--- src/rtl/hc_mux_bist_n_if.sv ---
`default_nettype none
// ============================================================================
// Module   : hc_mux_bist_n_if
// Brief    : Data, select, injection and BIST status bundle for hc_mux_bist_n.
// Revision : 1.0
// ============================================================================
interface hc_mux_bist_n_if #(
    parameter int WIDTH  = 32,
    parameter int NUM_IN = 4,
    parameter int SEL_W  = 2
);
    logic                     test_en_in;
    logic [NUM_IN*WIDTH-1:0]  data_in;
    logic [SEL_W-1:0]         sel;
    logic                     inject_en;
    logic [WIDTH-1:0]         inject_mask;
    logic [WIDTH-1:0]         data_out;
    logic                     bist_busy;
    logic                     bist_done;
    logic                     bist_pass;
    logic                     mux_fault_sticky;
    logic [SEL_W-1:0]         fail_sel;
    logic [7:0]               mismatch_cnt;

    modport master (
        output test_en_in, data_in, sel, inject_en, inject_mask,
        input  data_out, bist_busy, bist_done, bist_pass, mux_fault_sticky,
               fail_sel, mismatch_cnt
    );

    modport slave (
        input  test_en_in, data_in, sel, inject_en, inject_mask,
        output data_out, bist_busy, bist_done, bist_pass, mux_fault_sticky,
               fail_sel, mismatch_cnt
    );
endinterface
`default_nettype wire

--- src/rtl/hc_mux_bist_n.sv ---
`default_nettype none
// ============================================================================
// Module   : hc_mux_bist_n
// Brief    : N:1 datapath mux with a structurally distinct spare path and a
//            self-test sequencer that latches a permanent fault flag.
// Revision : 1.0
// ============================================================================
module hc_mux_bist_n #(
    parameter int          WIDTH  = 32,
    parameter int          NUM_IN = 4,
    parameter int          SEL_W  = 2,
    parameter logic [31:0] PAT_A  = 32'hA5A5A5A5
) (
    input  logic                clk,
    input  logic                rst,
    hc_mux_bist_n_if.slave      bus
);

    localparam logic [1:0] c_IDLE  = 2'd0;
    localparam logic [1:0] c_APPLY = 2'd1;
    localparam logic [1:0] c_CHECK = 2'd2;
    localparam logic [1:0] c_DONE  = 2'd3;

    localparam int IDX_W = SEL_W + 1;
    localparam int N_SLOT = 2 ** SEL_W;
    localparam logic [IDX_W-1:0] c_LAST_IDX = IDX_W'(2 * NUM_IN - 1);

    function automatic logic [WIDTH-1:0] f_expand(input logic [31:0] p);
        logic [WIDTH-1:0] r;
        r = '0;
        for (int b = 0; b < WIDTH; b++) begin
            r[b] = p[b % 32];
        end
        return r;
    endfunction

    localparam logic [WIDTH-1:0] c_PAT = f_expand(PAT_A);

    logic [1:0]       r_state;
    logic [IDX_W-1:0] r_idx;
    logic [WIDTH-1:0] r_capture;
    logic [7:0]       r_cnt;
    logic             r_pass;
    logic             r_sticky;
    logic [SEL_W-1:0] r_fail_sel;

    logic             w_busy;
    logic [SEL_W-1:0] w_t;
    logic [WIDTH-1:0] w_pat;
    logic [SEL_W-1:0] w_prim_sel;
    logic [WIDTH-1:0] w_prim_arr [N_SLOT];
    logic [WIDTH-1:0] w_primary;
    logic [WIDTH-1:0] w_spare;
    logic             w_mismatch;
    logic [7:0]       w_cnt_next;
    logic             w_last;

    assign w_busy = (r_state == c_APPLY) || (r_state == c_CHECK);
    assign w_t    = r_idx[SEL_W:1];
    assign w_pat  = r_idx[0] ? ~c_PAT : c_PAT;

    // During self-test the primary sees a synthetic input set: channel t carries
    // the pattern, all others its complement, so a wrong select is detectable.
    for (genvar k = 0; k < N_SLOT; k++) begin : g_prim
        if (k < NUM_IN) begin : g_used
            assign w_prim_arr[k] = w_busy ? ((w_t == SEL_W'(k)) ? w_pat : ~w_pat)
                                          : bus.data_in[k*WIDTH +: WIDTH];
        end else begin : g_pad
            assign w_prim_arr[k] = '0;
        end
    end

    assign w_prim_sel = w_busy ? w_t : bus.sel;
    assign w_primary  = w_prim_arr[w_prim_sel] ^ (bus.inject_en ? bus.inject_mask : '0);

    // Spare path: one-hot decode AND-ed onto each channel, then OR-reduced.
    always_comb begin
        w_spare = '0;
        for (int k = 0; k < NUM_IN; k++) begin
            w_spare = w_spare | (bus.data_in[k*WIDTH +: WIDTH] & {WIDTH{bus.sel == SEL_W'(k)}});
        end
    end

    assign w_mismatch = (r_state == c_CHECK) && (r_capture != w_pat);
    assign w_cnt_next = (w_mismatch && (r_cnt != 8'hFF)) ? r_cnt + 8'd1 : r_cnt;
    assign w_last     = (r_idx == c_LAST_IDX);

    always_ff @(posedge clk) begin
        if (rst) begin
            r_state    <= c_IDLE;
            r_idx      <= '0;
            r_capture  <= '0;
            r_cnt      <= '0;
            r_pass     <= 1'b0;
            r_sticky   <= 1'b0;
            r_fail_sel <= '0;
        end else begin
            case (r_state)
                c_IDLE: begin
                    if (bus.test_en_in) begin
                        r_state    <= c_APPLY;
                        r_idx      <= '0;
                        r_cnt      <= '0;
                        r_pass     <= 1'b0;
                        r_fail_sel <= '0;
                    end
                end
                c_APPLY: begin
                    r_capture <= w_primary;
                    r_state   <= c_CHECK;
                end
                c_CHECK: begin
                    r_cnt <= w_cnt_next;
                    if (w_mismatch) begin
                        r_sticky <= 1'b1;
                        if (r_cnt == 8'd0) begin
                            r_fail_sel <= w_t;
                        end
                    end
                    if (w_last) begin
                        r_state <= c_DONE;
                        r_pass  <= (w_cnt_next == 8'd0);
                    end else begin
                        r_state <= c_APPLY;
                        r_idx   <= r_idx + IDX_W'(1);
                    end
                end
                c_DONE: begin
                    if (!bus.test_en_in) begin
                        r_state <= c_IDLE;
                    end
                end
                default: r_state <= c_IDLE;
            endcase
        end
    end

    assign bus.data_out         = (r_sticky || w_busy) ? w_spare : w_primary;
    assign bus.bist_busy        = w_busy;
    assign bus.bist_done        = (r_state == c_DONE);
    assign bus.bist_pass        = r_pass;
    assign bus.mux_fault_sticky = r_sticky;
    assign bus.fail_sel         = r_fail_sel;
    assign bus.mismatch_cnt     = r_cnt;

endmodule
`default_nettype wire

--- src/flat_wrapper.sv ---
// flat-port wrapper written by rule: the top's interface ports become plain ports
module hc_mux_bist_n_flat 
#(
    parameter int          WIDTH  = 32,
    parameter int          NUM_IN = 4,
    parameter int          SEL_W  = 2,
    parameter logic [31:0] PAT_A  = 32'hA5A5A5A5
)
  (clk, rst, bus_test_en_in, bus_data_in, bus_sel, bus_inject_en, bus_inject_mask, bus_data_out, bus_bist_busy, bus_bist_done, bus_bist_pass, bus_mux_fault_sticky, bus_fail_sel, bus_mismatch_cnt);
  hc_mux_bist_n_if #(.WIDTH(WIDTH), .NUM_IN(NUM_IN), .SEL_W(SEL_W)) bus_i ();
  input  logic clk;
  input  logic rst;
  input wire logic [$bits(bus_i.test_en_in)-1:0] bus_test_en_in;
  input wire logic [$bits(bus_i.data_in)-1:0] bus_data_in;
  input wire logic [$bits(bus_i.sel)-1:0] bus_sel;
  input wire logic [$bits(bus_i.inject_en)-1:0] bus_inject_en;
  input wire logic [$bits(bus_i.inject_mask)-1:0] bus_inject_mask;
  output wire logic [$bits(bus_i.data_out)-1:0] bus_data_out;
  output wire logic [$bits(bus_i.bist_busy)-1:0] bus_bist_busy;
  output wire logic [$bits(bus_i.bist_done)-1:0] bus_bist_done;
  output wire logic [$bits(bus_i.bist_pass)-1:0] bus_bist_pass;
  output wire logic [$bits(bus_i.mux_fault_sticky)-1:0] bus_mux_fault_sticky;
  output wire logic [$bits(bus_i.fail_sel)-1:0] bus_fail_sel;
  output wire logic [$bits(bus_i.mismatch_cnt)-1:0] bus_mismatch_cnt;
  assign bus_i.test_en_in = bus_test_en_in;
  assign bus_i.data_in = bus_data_in;
  assign bus_i.sel = bus_sel;
  assign bus_i.inject_en = bus_inject_en;
  assign bus_i.inject_mask = bus_inject_mask;
  assign bus_data_out = bus_i.data_out;
  assign bus_bist_busy = bus_i.bist_busy;
  assign bus_bist_done = bus_i.bist_done;
  assign bus_bist_pass = bus_i.bist_pass;
  assign bus_mux_fault_sticky = bus_i.mux_fault_sticky;
  assign bus_fail_sel = bus_i.fail_sel;
  assign bus_mismatch_cnt = bus_i.mismatch_cnt;
  hc_mux_bist_n #(.WIDTH(WIDTH), .NUM_IN(NUM_IN), .SEL_W(SEL_W), .PAT_A(PAT_A)) u_core (.clk(clk), .rst(rst), .bus(bus_i));
endmodule
--- config.mk ---
export PLATFORM = asap7
export DESIGN_NAME = hc_mux_bist_n_flat
export DESIGN_NICKNAME = d
export VERILOG_FILES = /design/src/rtl/hc_mux_bist_n_if.sv /design/src/rtl/hc_mux_bist_n.sv /design/src/flat_wrapper.sv
export SDC_FILE = /design/constraint.sdc
export NUM_CORES = 1
export LEC_CHECK = 0
export BUFFER_PORTS_ARGS = -buffer_cell BUFx3_ASAP7_75t_R
export CAP_MARGIN = 0
export CORE_MARGIN = 2
export CORE_UTILIZATION = 54
export CORNER = BC
export DETAILED_ROUTE_END_ITERATION = 16
export PLACE_DENSITY_LB_ADDON = 0.25
export SETUP_SLACK_MARGIN = 40.0
export SLEW_MARGIN = 10
export SYNTH_ARGS = -nofsm -noshare
export SYNTH_HDL_FRONTEND = slang
export SYNTH_SLANG_ARGS = --single-unit
--- constraint.sdc ---
# times in ps, capacitances in fF
create_clock -name clk -period 429 [get_ports clk]
set_clock_uncertainty 10 [all_clocks]
set_input_delay 85.8 -clock clk [delete_from_list [all_inputs] [get_ports clk]]
set_output_delay 85.8 -clock clk [all_outputs]
set_load 2 [all_outputs]
# After elaboration in Yosys (flattened, before gate mapping)
# Cells that the tools add are included.
# totals
regBits	49
input_bits	166
wordCells	86
# op_classes
add_sub_neg	2
magnitude_cmp	1
eq_ne	18
muxes	32
bitwise_logic	10
n_reduce_logical	16
# ops
operator	count
32-bit two-way mux	13
32-bit AND	4
32-bit OR	3
32-bit binary-select mux with 2-bit select	1
32-bit inequality test	1
32-bit NOT	1
32-bit XOR	1
8-bit zero test	2
8-bit two-way mux	2
8-bit case mux with 2 select lines	1
2-bit two-way mux	7
2-bit == test (second input constant)	6
8-bit by 1-bit adder with 8-bit output (second input constant)	1
2-bit inequality test (second input constant)	4
8-bit inequality test (second input constant)	1
2-bit case mux with 4 select lines	1
2-bit by 1-bit == test with 1-bit output (second input constant)	3
2-bit zero test	3
3-bit two-way mux	2
3-bit case mux with 2 select lines	1
2-bit AND reduction	3
3-bit AND reduction	2
2-bit by 1-bit inequality test with 1-bit output (second input constant)	2
2-bit case mux with 2 select lines	1
other kinds (10)	13

# Longest topological paths before layout
# Gate-level depths: netlist (run 1).
# depth
ltp_word	9
ltp_mapped	13
mapped_depth_nobuf	10

# Worst setup path after synthesis (run 1)
# OpenSTA, ideal clock, no wires.
# synth_timing
path_type	input -> output
startpoint	input port bus_sel[0]
endpoint	output port bus_data_out[10]
arrival_time_ps	269.0
t_required_ps	333.2
path_slack_ps	64.2
cell_stages	10
n_path_buf	2
cell_sequence	BUFx2 > INVx1 > AND2x2 > AO21x1 > BUFx2 > AO22x1 > OR3x1 > OA21x2 > XNOR2x1 > OAI21x1
# synth_between
elab_chain_cells	7
# synth_rtl
element	line_no	rtl
start, declared	flat_wrapper.sv:15	input wire logic [$bits(bus_i.sel)-1:0] bus_sel;
2-bit two-way mux	hc_mux_bist_n.sv:73	assign w_prim_sel = w_busy ? w_t : bus.sel;
2-bit NOT with 3-bit output (implied by the code)	hc_mux_bist_n.sv:74	assign w_primary = w_prim_arr[w_prim_sel] ^ (bus.inject_en ? bus.inject_mask : '0);
32-bit binary-select mux with 2-bit select	hc_mux_bist_n.sv:74	
32-bit two-way mux (implied by the code) (2 in a row)	hc_mux_bist_n.sv:74	
32-bit XOR	hc_mux_bist_n.sv:74	
32-bit two-way mux *	hc_mux_bist_n.sv:138	assign bus.data_out = (r_sticky || w_busy) ? w_spare : w_primary;
end, declared	flat_wrapper.sv:18	output wire logic [$bits(bus_i.data_out)-1:0] bus_data_out;
# Mark *: on every way between the ends. The rest lies on a longest branch, timed or not. The select of a mux whose other input is x is not followed.

# Worst setup path in the final report (run 1)
# layout_timing
startpoint	register u_core.r_state[1]
endpoint	output port bus_data_out[31]
# layout_between
elab_chain_cells	9
# layout_rtl
element	line_no	rtl
start, declared	hc_mux_bist_n.sv:39	logic [1:0] r_state;
start signal, assigned	hc_mux_bist_n.sv:90	r_state <= c_IDLE;
start signal, assigned	hc_mux_bist_n.sv:101	r_state <= c_APPLY;
start signal, assigned	hc_mux_bist_n.sv:110	r_state <= c_CHECK;
2-bit by 1-bit == test with 1-bit output / 2-bit == test (equally long branches)	hc_mux_bist_n.sv:58	assign w_busy = (r_state == c_APPLY) || (r_state == c_CHECK);
1-bit logical OR *	hc_mux_bist_n.sv:58	
2-bit two-way mux	hc_mux_bist_n.sv:73	
2-bit NOT with 3-bit output (implied by the code)	hc_mux_bist_n.sv:74	
32-bit binary-select mux with 2-bit select	hc_mux_bist_n.sv:74	
32-bit two-way mux (implied by the code) (2 in a row)	hc_mux_bist_n.sv:74	
32-bit XOR	hc_mux_bist_n.sv:74	
32-bit two-way mux *	hc_mux_bist_n.sv:138	
# Marks and branches as above.

==> flow_summary.rst, run 1 <==
.. list-table::
   :header-rows: 1

   * - Metric
     - Value
   * - Synthesized area per cell
     - 0.107 um2
   * - Worst-case headroom to the max-slew limit
     - 29.2%
   * - Ys async rst share
     - 0%
   * - P per Cell Area
     - 7600 mW/mm2
   * - Floorplan die area
     - 284 um2
   * - M3 wirelength from detailed routing
     - 1390 um
   * - Unrepaired setup endpoints after global routing
     - yes
   * - Final non-filler cell total
     - 1144
   * - TritonRoute pass-1 iters
     - 4
   * - Type of destination of the critical path
     - output port
   * - Number of failing setup endpoints in the final timing report
     - 0
   * - Required time at the worst-slack endpoint
     - 333 ps
   * - M2 layer wirelength in the final routing
     - 834 um
   * - I/O pin count
     - 212
   * - Quantity of I/O buffers inserted on ports
     - 211
   * - Total number of yosys warnings
     - 1
   * - Overall overflow remaining after global route
     - 0
   * - Floorplan die height
     - 16.9 um
   * - Number of nets with antenna violations after routing
     - 0
   * - Post-layout power
     - 863 uW
   * - Max Slew Vio Count
     - 0
   * - Result of the run
     - finished clean
   * - CTS Buf Count
     - 5
   * - Number of H-tree branching levels
     - 2
   * - Slowest stage cell, crit path
     - DFFHQNx1_ASAP7_75t_R
   * - CTS tree
     - done
   * - Nets in the synthesized netlist
     - 1000
   * - Maximum VDD drop
     - 2.42 mV
   * - Flop and latch count out of synthesis
     - 49
   * - Netlist cell types
     - 36
   * - Final hold violations
     - 0
   * - Number of antenna diodes
     - 0
   * - Placement row count
     - 47
   * - Total standard cell area after synthesis
     - 89.3 um2
   * - Type of element launching the critical path
     - flop
   * - DRC violation count after routing
     - 0
   * - Global-route wire length before repair
     - 4430 um
   * - Via total after detailed routing
     - 9030
   * - Area grow syn2layout
     - 27.3%
   * - Mapped Cells
     - 834
   * - Hold slack final
     - 39.4 ps
   * - Number of global-route vias before repair
     - 8037
   * - Dominant synthesized flop cell
     - DFFHQNx1_ASAP7_75t_R
   * - Overall Global Routing Usage
     - 12.4%
   * - Clock sink count
     - 49
   * - WP data arrival
     - 309 ps
   * - Maximum fanout along the worst path
     - 7
   * - Post-synth top area share
     - 16.0%
   * - Routed wire length
     - 3060 um
   * - Proportion of layout cells with a drive suffix above 1
     - 48.3%
   * - Die boundary width
     - 16.9 um
   * - Clock latency at the later pin of the worst-skew pair
     - 45 ps
   * - Number of buffers inserted for hold repair after clock tree synthesis
     - 0
   * - Initial core utilization
     - 55.0%
   * - Cell Area, Placed
     - 106 um2
   * - Cells taking the most area after synthesis
     - DFFHQNx1_ASAP7_75t_R (16%), OA211x2_ASAP7_75t_R (11%), NAND2x1_ASAP7_75t_R (9.7%)
   * - Placed cells
     - 1082
   * - Startpoint-to-endpoint class of the critical path
     - flop to output port
   * - Shortest period the worst path allows
     - 404 ps
   * - Placeable core area
     - 162 um2
   * - Final instance area
     - 114 um2
   * - Worst Max-Slew Pin Slew
     - 227 ps
   * - Leakage power figure
     - 76.1 nW
   * - Buffer levels on the longest clock path
     - 2
   * - Fraction of the yosys area taken by sequential cells
     - 16.0%
   * - Setup TNS Final
     - 0 ps
   * - Stage delay of the slowest cell on the critical path
     - 48 ps
   * - Root buffer selected by CTS
     - BUFx4_ASAP7_75t_R
   * - Largest net degree at the start of global routing
     - 81
   * - HPWL Detailed
     - 2160 um
   * - Clock-pin slew on the worst setup and hold paths
     - 25 ps
   * - Detailed router's first-iteration violation count
     - 320
   * - Type of the most critical hold path
     - flop to flop
   * - Top achievable clock speed
     - 2470 MHz
   * - Average detailed-routed wire length per instance
     - 2.68 um
   * - Max-cap violations
     - 0
   * - Final worst-path cycle share
     - 94.3%
   * - Amount of wire on M4 after detailed routing
     - 603 um
   * - Largest area contributor in the netlist
     - DFFHQNx1_ASAP7_75t_R
   * - Post-layout nets
     - 1217
   * - GP Congestion
     - 0.600
   * - Chain of cells forming the critical path
     - XNOR2x1, BUFx3, BUFx6f, AND2x4, AO21x2, BUFx6f, AO22x2, OR3x1, OA21x2, XNOR2x1, OAI21x1, BUFx3
   * - Vias/cell
     - 7.89
==> per-layer routing <==
layer / share of wire [%] / track usage, % / up-vias
M1: - / - / 3333
M2: 27 / 23.8 / 4561
M3: 45 / 24.1 / 941
M4: 20 / 7.44 / 195
M5: 7.7 / 5.11 / 0
M6: 0 / 0 / 0
M7: 0 / 0 / -
==> through the flow <==
stage               setup slack [ps]  util [%]
floorplan                       64.2         -
global placement                49.0      65.5
detailed placement              45.4      65.5
CTS                             31.2      68.8
global route                    20.5      70.0
finish                          24.6      70.0
==> cells by family after synthesis <==
family          synth area share [%]
buf+inv                         12.1
compound gates                  40.3
xor+xnor                        7.10
flops                           16.0
simple gates                    24.5
==> worst paths after layout <==
kind,from,end,slack (ps),depth (start not counted)
setup / recovery,u_core.r_state[1]$_SDFFE_PP0P_,bus_data_out[31],25,12
hold / removal,u_core.r_capture[2]$_SDFFE_PP0P_,u_core.r_capture[2]$_SDFFE_PP0P_,39,2
setup reg to reg,u_core.r_state[1]$_SDFFE_PP0P_,u_core.r_capture[14]$_SDFFE_PP0P_,115,14
hold reg to reg,u_core.r_capture[2]$_SDFFE_PP0P_,u_core.r_capture[2]$_SDFFE_PP0P_,39,2
==> area by class of cell <==
type / count / area [um2]
Timing Repair Buffer: 278 / 25.4
Sequential cell: 49 / 14.3
Inverter: 116 / 5.13
Multi-Input combinational cell: 601 / 65.3
Tap cell: 94 / 2.74
Fill cell: 914 / 48.8
Clock buffer: 6 / 0.744
==> registers in the layout, indices dropped and copies added (netlist names) <==
register	flops
u_core.r_capture	32
u_core.bus.mismatch_cnt	8
u_core.r_idx	3
u_core.bus.fail_sel	2
u_core.r_state	2
u_core.bus.bist_pass	1
u_core.bus.mux_fault_sticky	1
==> Yosys cell counts (all sizes together) (4+ instances only) <==
cell type and n:
AND2 46, AND3 4, AO21 59, AO22 15, AO221 32, AO32 7, AOI21 19, BUF 73
DFFHQN 49, INV 116, NAND2 99, NOR2 7, OA21 51, OA211 86, OAI21 41, OR2 5
OR3 56, OR4 15, OR5 4, XNOR2 36
==> cells in the final DEF, fill, tap and decap left out, drive strengths merged, types with 19 or more instances in the layout <==
master	instances
BUF	284
INV	116
NAND2	99
OA211	86
AO21	60
OR3	56
OA21	52
DFFHQN	49
AND2	46
OAI21	41
XNOR2	36
AO221	32
AOI21	19
==> power by group <==
group          internal [mW]  switching [mW]  leakage [nW]
Sequential             0.188         0.00930          8.12
Clock                 0.0439          0.0538         0.609
Combinational          0.303           0.265          67.4
==> timing repair <==
action                                  CTS  global route
hold endpoints to repair                  0             0
pin swaps                                 8            15
cloned                                    8             2
endpoints found under the setup margin   32            32
resized for setup                        27            14
setup buffers                            30            16
==> worst max-delay path: cells and delay by family, from the launching register on <==
kind / cells / cell delay (ps)
compound gates: 4 / 71
flops: 1 / 48
buf+inv: 4 / 65
simple gates: 2 / 34
xor+xnor: 2 / 42
No activity file was read; power rests on OpenSTA's default activity.
==> run 2, diff against run 1 <==
Settings changed: CORE_UTILIZATION 54 to 35.
==> run 2 against run 1 <==
- critical path depth shrank 1
- wire length grew 3.9%
- power grew 2.3%
- register-to-register slack gained 18 ps
- global-route usage shrank 3.3 points
- die area grew 40%
- flip-flop and latch count is the same
- critical endpoint is now bus_data_out[22]
==> flow_summary.rst, run 2 (synthesized netlist as in run 1, its figures left out) <==
.. list-table::
   :header-rows: 1

   * - Metric
     - Value
   * - Result of the run
     - finished clean
   * - Fill count
     - 1406 (+54%)
   * - Max-cap violations
     - 0 (unchanged)
   * - Die boundary width
     - 20.0 um (+18%)
   * - Maximum VDD drop
     - 2.61 mV (+7.8%)
   * - Worst Max-Slew Pin Slew
     - 226 ps (-0.0400 ps)
   * - Top achievable clock speed
     - 2460 MHz (-0.32%)
   * - Type of element launching the critical path
     - flop
   * - Stage delay of the slowest cell on the critical path
     - 48 ps (about the same)
   * - Clock latency at the later pin of the worst-skew pair
     - 46 ps (about the same)
   * - Most frequent cells in the layout
     - BUFx3_ASAP7_75t_R (265), INVx1_ASAP7_75t_R (114), NAND2x1_ASAP7_75t_R (98), OA211x2_ASAP7_75t_R (86)
   * - Slowest stage cell, crit path
     - DFFHQNx1_ASAP7_75t_R
   * - Final hold violations
     - 0 (unchanged)
   * - Number of failing setup endpoints in the final timing report
     - 0 (unchanged)
   * - I/O pin count
     - 212 (unchanged)
   * - R2r endpoint
     - u_core.r_capture[20]$_SDFFE_PP0P_
   * - Commonest non-fill, non-tap cell in the layout
     - BUFx3_ASAP7_75t_R
   * - Number of nets with antenna violations after routing
     - 0 (unchanged)
   * - Via total after detailed routing
     - 8693 (-3.7%)
   * - Floorplan die area
     - 399 um2 (+40%)
   * - M3 wirelength from detailed routing
     - 1370 um (-1.6%)
   * - Placeable core area
     - 249 um2 (+53%)
   * - Type of the most critical hold path
     - flop to flop
   * - GP Congestion
     - 0.605 (+0.72%)
   * - TritonRoute pass-1 iters
     - 4 (unchanged)
   * - Chain of cells forming the critical path
     - XNOR2x1, INVx3, AND2x4, AO32x2, BUFx6f, OA21x2, AO21x1, OA21x2, XNOR2x1, OAI21x1, BUFx3
   * - Hold slack final
     - 39.1 ps (-0.297 ps)
   * - Startpoint-to-endpoint class of the critical path
     - flop to output port
   * - Type of destination of the critical path
     - output port
   * - Clock-pin slew on the worst setup and hold paths
     - 25 ps (about the same)
   * - Clock sink count
     - 49 (unchanged)
   * - Worst-case headroom to the max-slew limit
     - 29.2% (about the same)
   * - WP data arrival
     - 310 ps (about the same)
   * - Unrepaired setup endpoints after global routing
     - yes
   * - M2 layer wirelength in the final routing
     - 1080 um (+30%)
   * - Overall Global Routing Usage
     - 9.10% (-3.3 points)
   * - Placement row count
     - 58 (+23%)
   * - Max Slew Vio Count
     - 0 (unchanged)
   * - Initial core utilization
     - 35.9% (-19 points)
   * - HPWL Detailed
     - 2350 um (+9.1%)
   * - Logic depth of the worst register-to-register path
     - 12 (-2)
   * - Largest register FFs
     - 32 (unchanged)
   * - CTS Buf Count
     - 5 (unchanged)
   * - Global-route wire length before repair
     - 4590 um (+3.6%)
   * - Required time at the worst-slack endpoint
     - 333 ps (about the same)
   * - Largest net degree at the start of global routing
     - 67 (-17%)
   * - Shortest period the worst path allows
     - 406 ps (+1.30 ps)
   * - Proportion of layout cells with a drive suffix above 1
     - 49.0% (+0.67 points)
   * - Root buffer selected by CTS
     - BUFx4_ASAP7_75t_R
   * - Final worst-path cycle share
     - 94.6% (+0.30 points)
   * - Number of buffers inserted for hold repair after clock tree synthesis
     - 0 (unchanged)
   * - Area grow syn2layout
     - 28.6%
   * - Floorplan die height
     - 20.0 um (+18%)
   * - Number of antenna diodes
     - 0 (unchanged)
   * - Detailed router's first-iteration violation count
     - 254 (-21%)
   * - Sequential cell area in the final layout
     - 14.3 um2 (-0.10%)
   * - P per Cell Area
     - 7690 mW/mm2 (+1.3%)
   * - Final non-filler cell total
     - 1174 (+2.6%)
   * - Number of H-tree branching levels
     - 2 (unchanged)
   * - Routed wire length
     - 3180 um (+3.9%)
   * - Startpoint of the most critical setup path
     - u_core.r_state[1]$_SDFFE_PP0P_
   * - Placed cells
     - 1107 (+2.3%)
   * - Setup TNS Final
     - 0 ps (unchanged)
   * - Number of global-route vias before repair
     - 7705 (-4.1%)
   * - Register bank with the most flops
     - u_core.r_capture
   * - DRC violation count after routing
     - 0 (unchanged)
   * - Multi-input gate area
     - 64.7 um2 (-0.85%)
   * - Overall overflow remaining after global route
     - 0 (unchanged)
   * - Amount of wire on M4 after detailed routing
     - 512 um (-15%)
   * - Minimum setup slack among reg-to-reg paths
     - 133 ps (+18 ps)
   * - Critical path capture point
     - bus_data_out[22]
   * - Average detailed-routed wire length per instance
     - 2.71 um (+1.2%)
   * - Leakage power figure
     - 76.2 nW (+0.12%)
   * - Quantity of I/O buffers inserted on ports
     - 211 (unchanged)
   * - Post-layout nets
     - 1223 (+0.49%)
   * - Launch point of the worst reg-to-reg path
     - u_core.r_state[1]$_SDFFE_PP0P_
   * - CTS tree
     - done
   * - Vias/cell
     - 7.40 (-6.2%)
   * - Buffer levels on the longest clock path
     - 2 (unchanged)
   * - Maximum fanout along the worst path
     - 8 (+1)
-- run 2: cell count changes in the layout (fill, tap and decap cells not counted), sizes merged --
cell,delta
AO32,-2
BUF,+9
AO21,-1
INV,+3
OA21,-1
-- run 2: how the worst min path moves through the flow --
stage                     cells past startpoint                                 from  slack [ps]                             endpoint
after floorplan                               2    u_core.r_capture[10]$_SDFFE_PP0P_          36    u_core.r_capture[10]$_SDFFE_PP0P_
after global placement                        2  u_core.bus.fail_sel[1]$_SDFFE_PP0P_          39  u_core.bus.fail_sel[1]$_SDFFE_PP0P_
after detailed placement                      2    u_core.r_capture[31]$_SDFFE_PP0P_          39    u_core.r_capture[31]$_SDFFE_PP0P_
after CTS                                     2  u_core.bus.fail_sel[1]$_SDFFE_PP0P_          39  u_core.bus.fail_sel[1]$_SDFFE_PP0P_
after global routing                          2  u_core.bus.fail_sel[0]$_SDFFE_PP0P_          41  u_core.bus.fail_sel[0]$_SDFFE_PP0P_
final                                         2    u_core.r_capture[31]$_SDFFE_PP0P_          39    u_core.r_capture[31]$_SDFFE_PP0P_
-- run 2: metal layers --
metal,share of wire [%],track usage (%),vias up
M7,0.22,0.182,-
M6,0,0,2
M5,6.6,3.81,4
M4,16,5.80,138
M3,43,16.4,669
M2,34,18.7,4538
M1,-,-,3342
-- run 2: cell type report --
type,count,share of cell area [%]
Clock inverter,3,0.229
Multi-Input combinational cell,597,56.4
Tap cell,116,2.95
Inverter,116,4.46
Clock buffer,5,0.444
Timing Repair Buffer,288,23.1
Sequential cell,49,12.5
-- run 2: power breakdown --
group	leakage (nW)	switching [mW]	internal (mW)
clock network	0.576	0.0625	0.0331
registers	8.08	0.00896	0.188
logic	67.5	0.271	0.320
total	76.2	0.342	0.541
-- run 2: repair_timing --
action                     4_1_cts  5_1_grt
setup endpoints to repair       32       32
pin swaps                       32       17
resized for setup               42        3
setup buffers                   32       17
cloned                           7        3
-- run 2: stage by stage --
stage	power, mW	area [um2]	worst slack, ps	util (%)
4_1_cts	0.858	113	28.6	45.5
6_report	0.883	115	23.3	46.2
3_5_place_dp	0.716	107	38.4	43.2
5_1_grt	0.910	115	17.2	46.2
3_3_place_gp	0.715	107	40.8	43.2
2_1_floorplan	0.570	89.3	64.2	-
-- run 2: critical path, delay by kind of cell, from the launching register on --
kind            cells  cell delay, ps
flops               1              48
compound gates      5              95
buf+inv             3              53
simple gates        1              18
xor+xnor            2              46
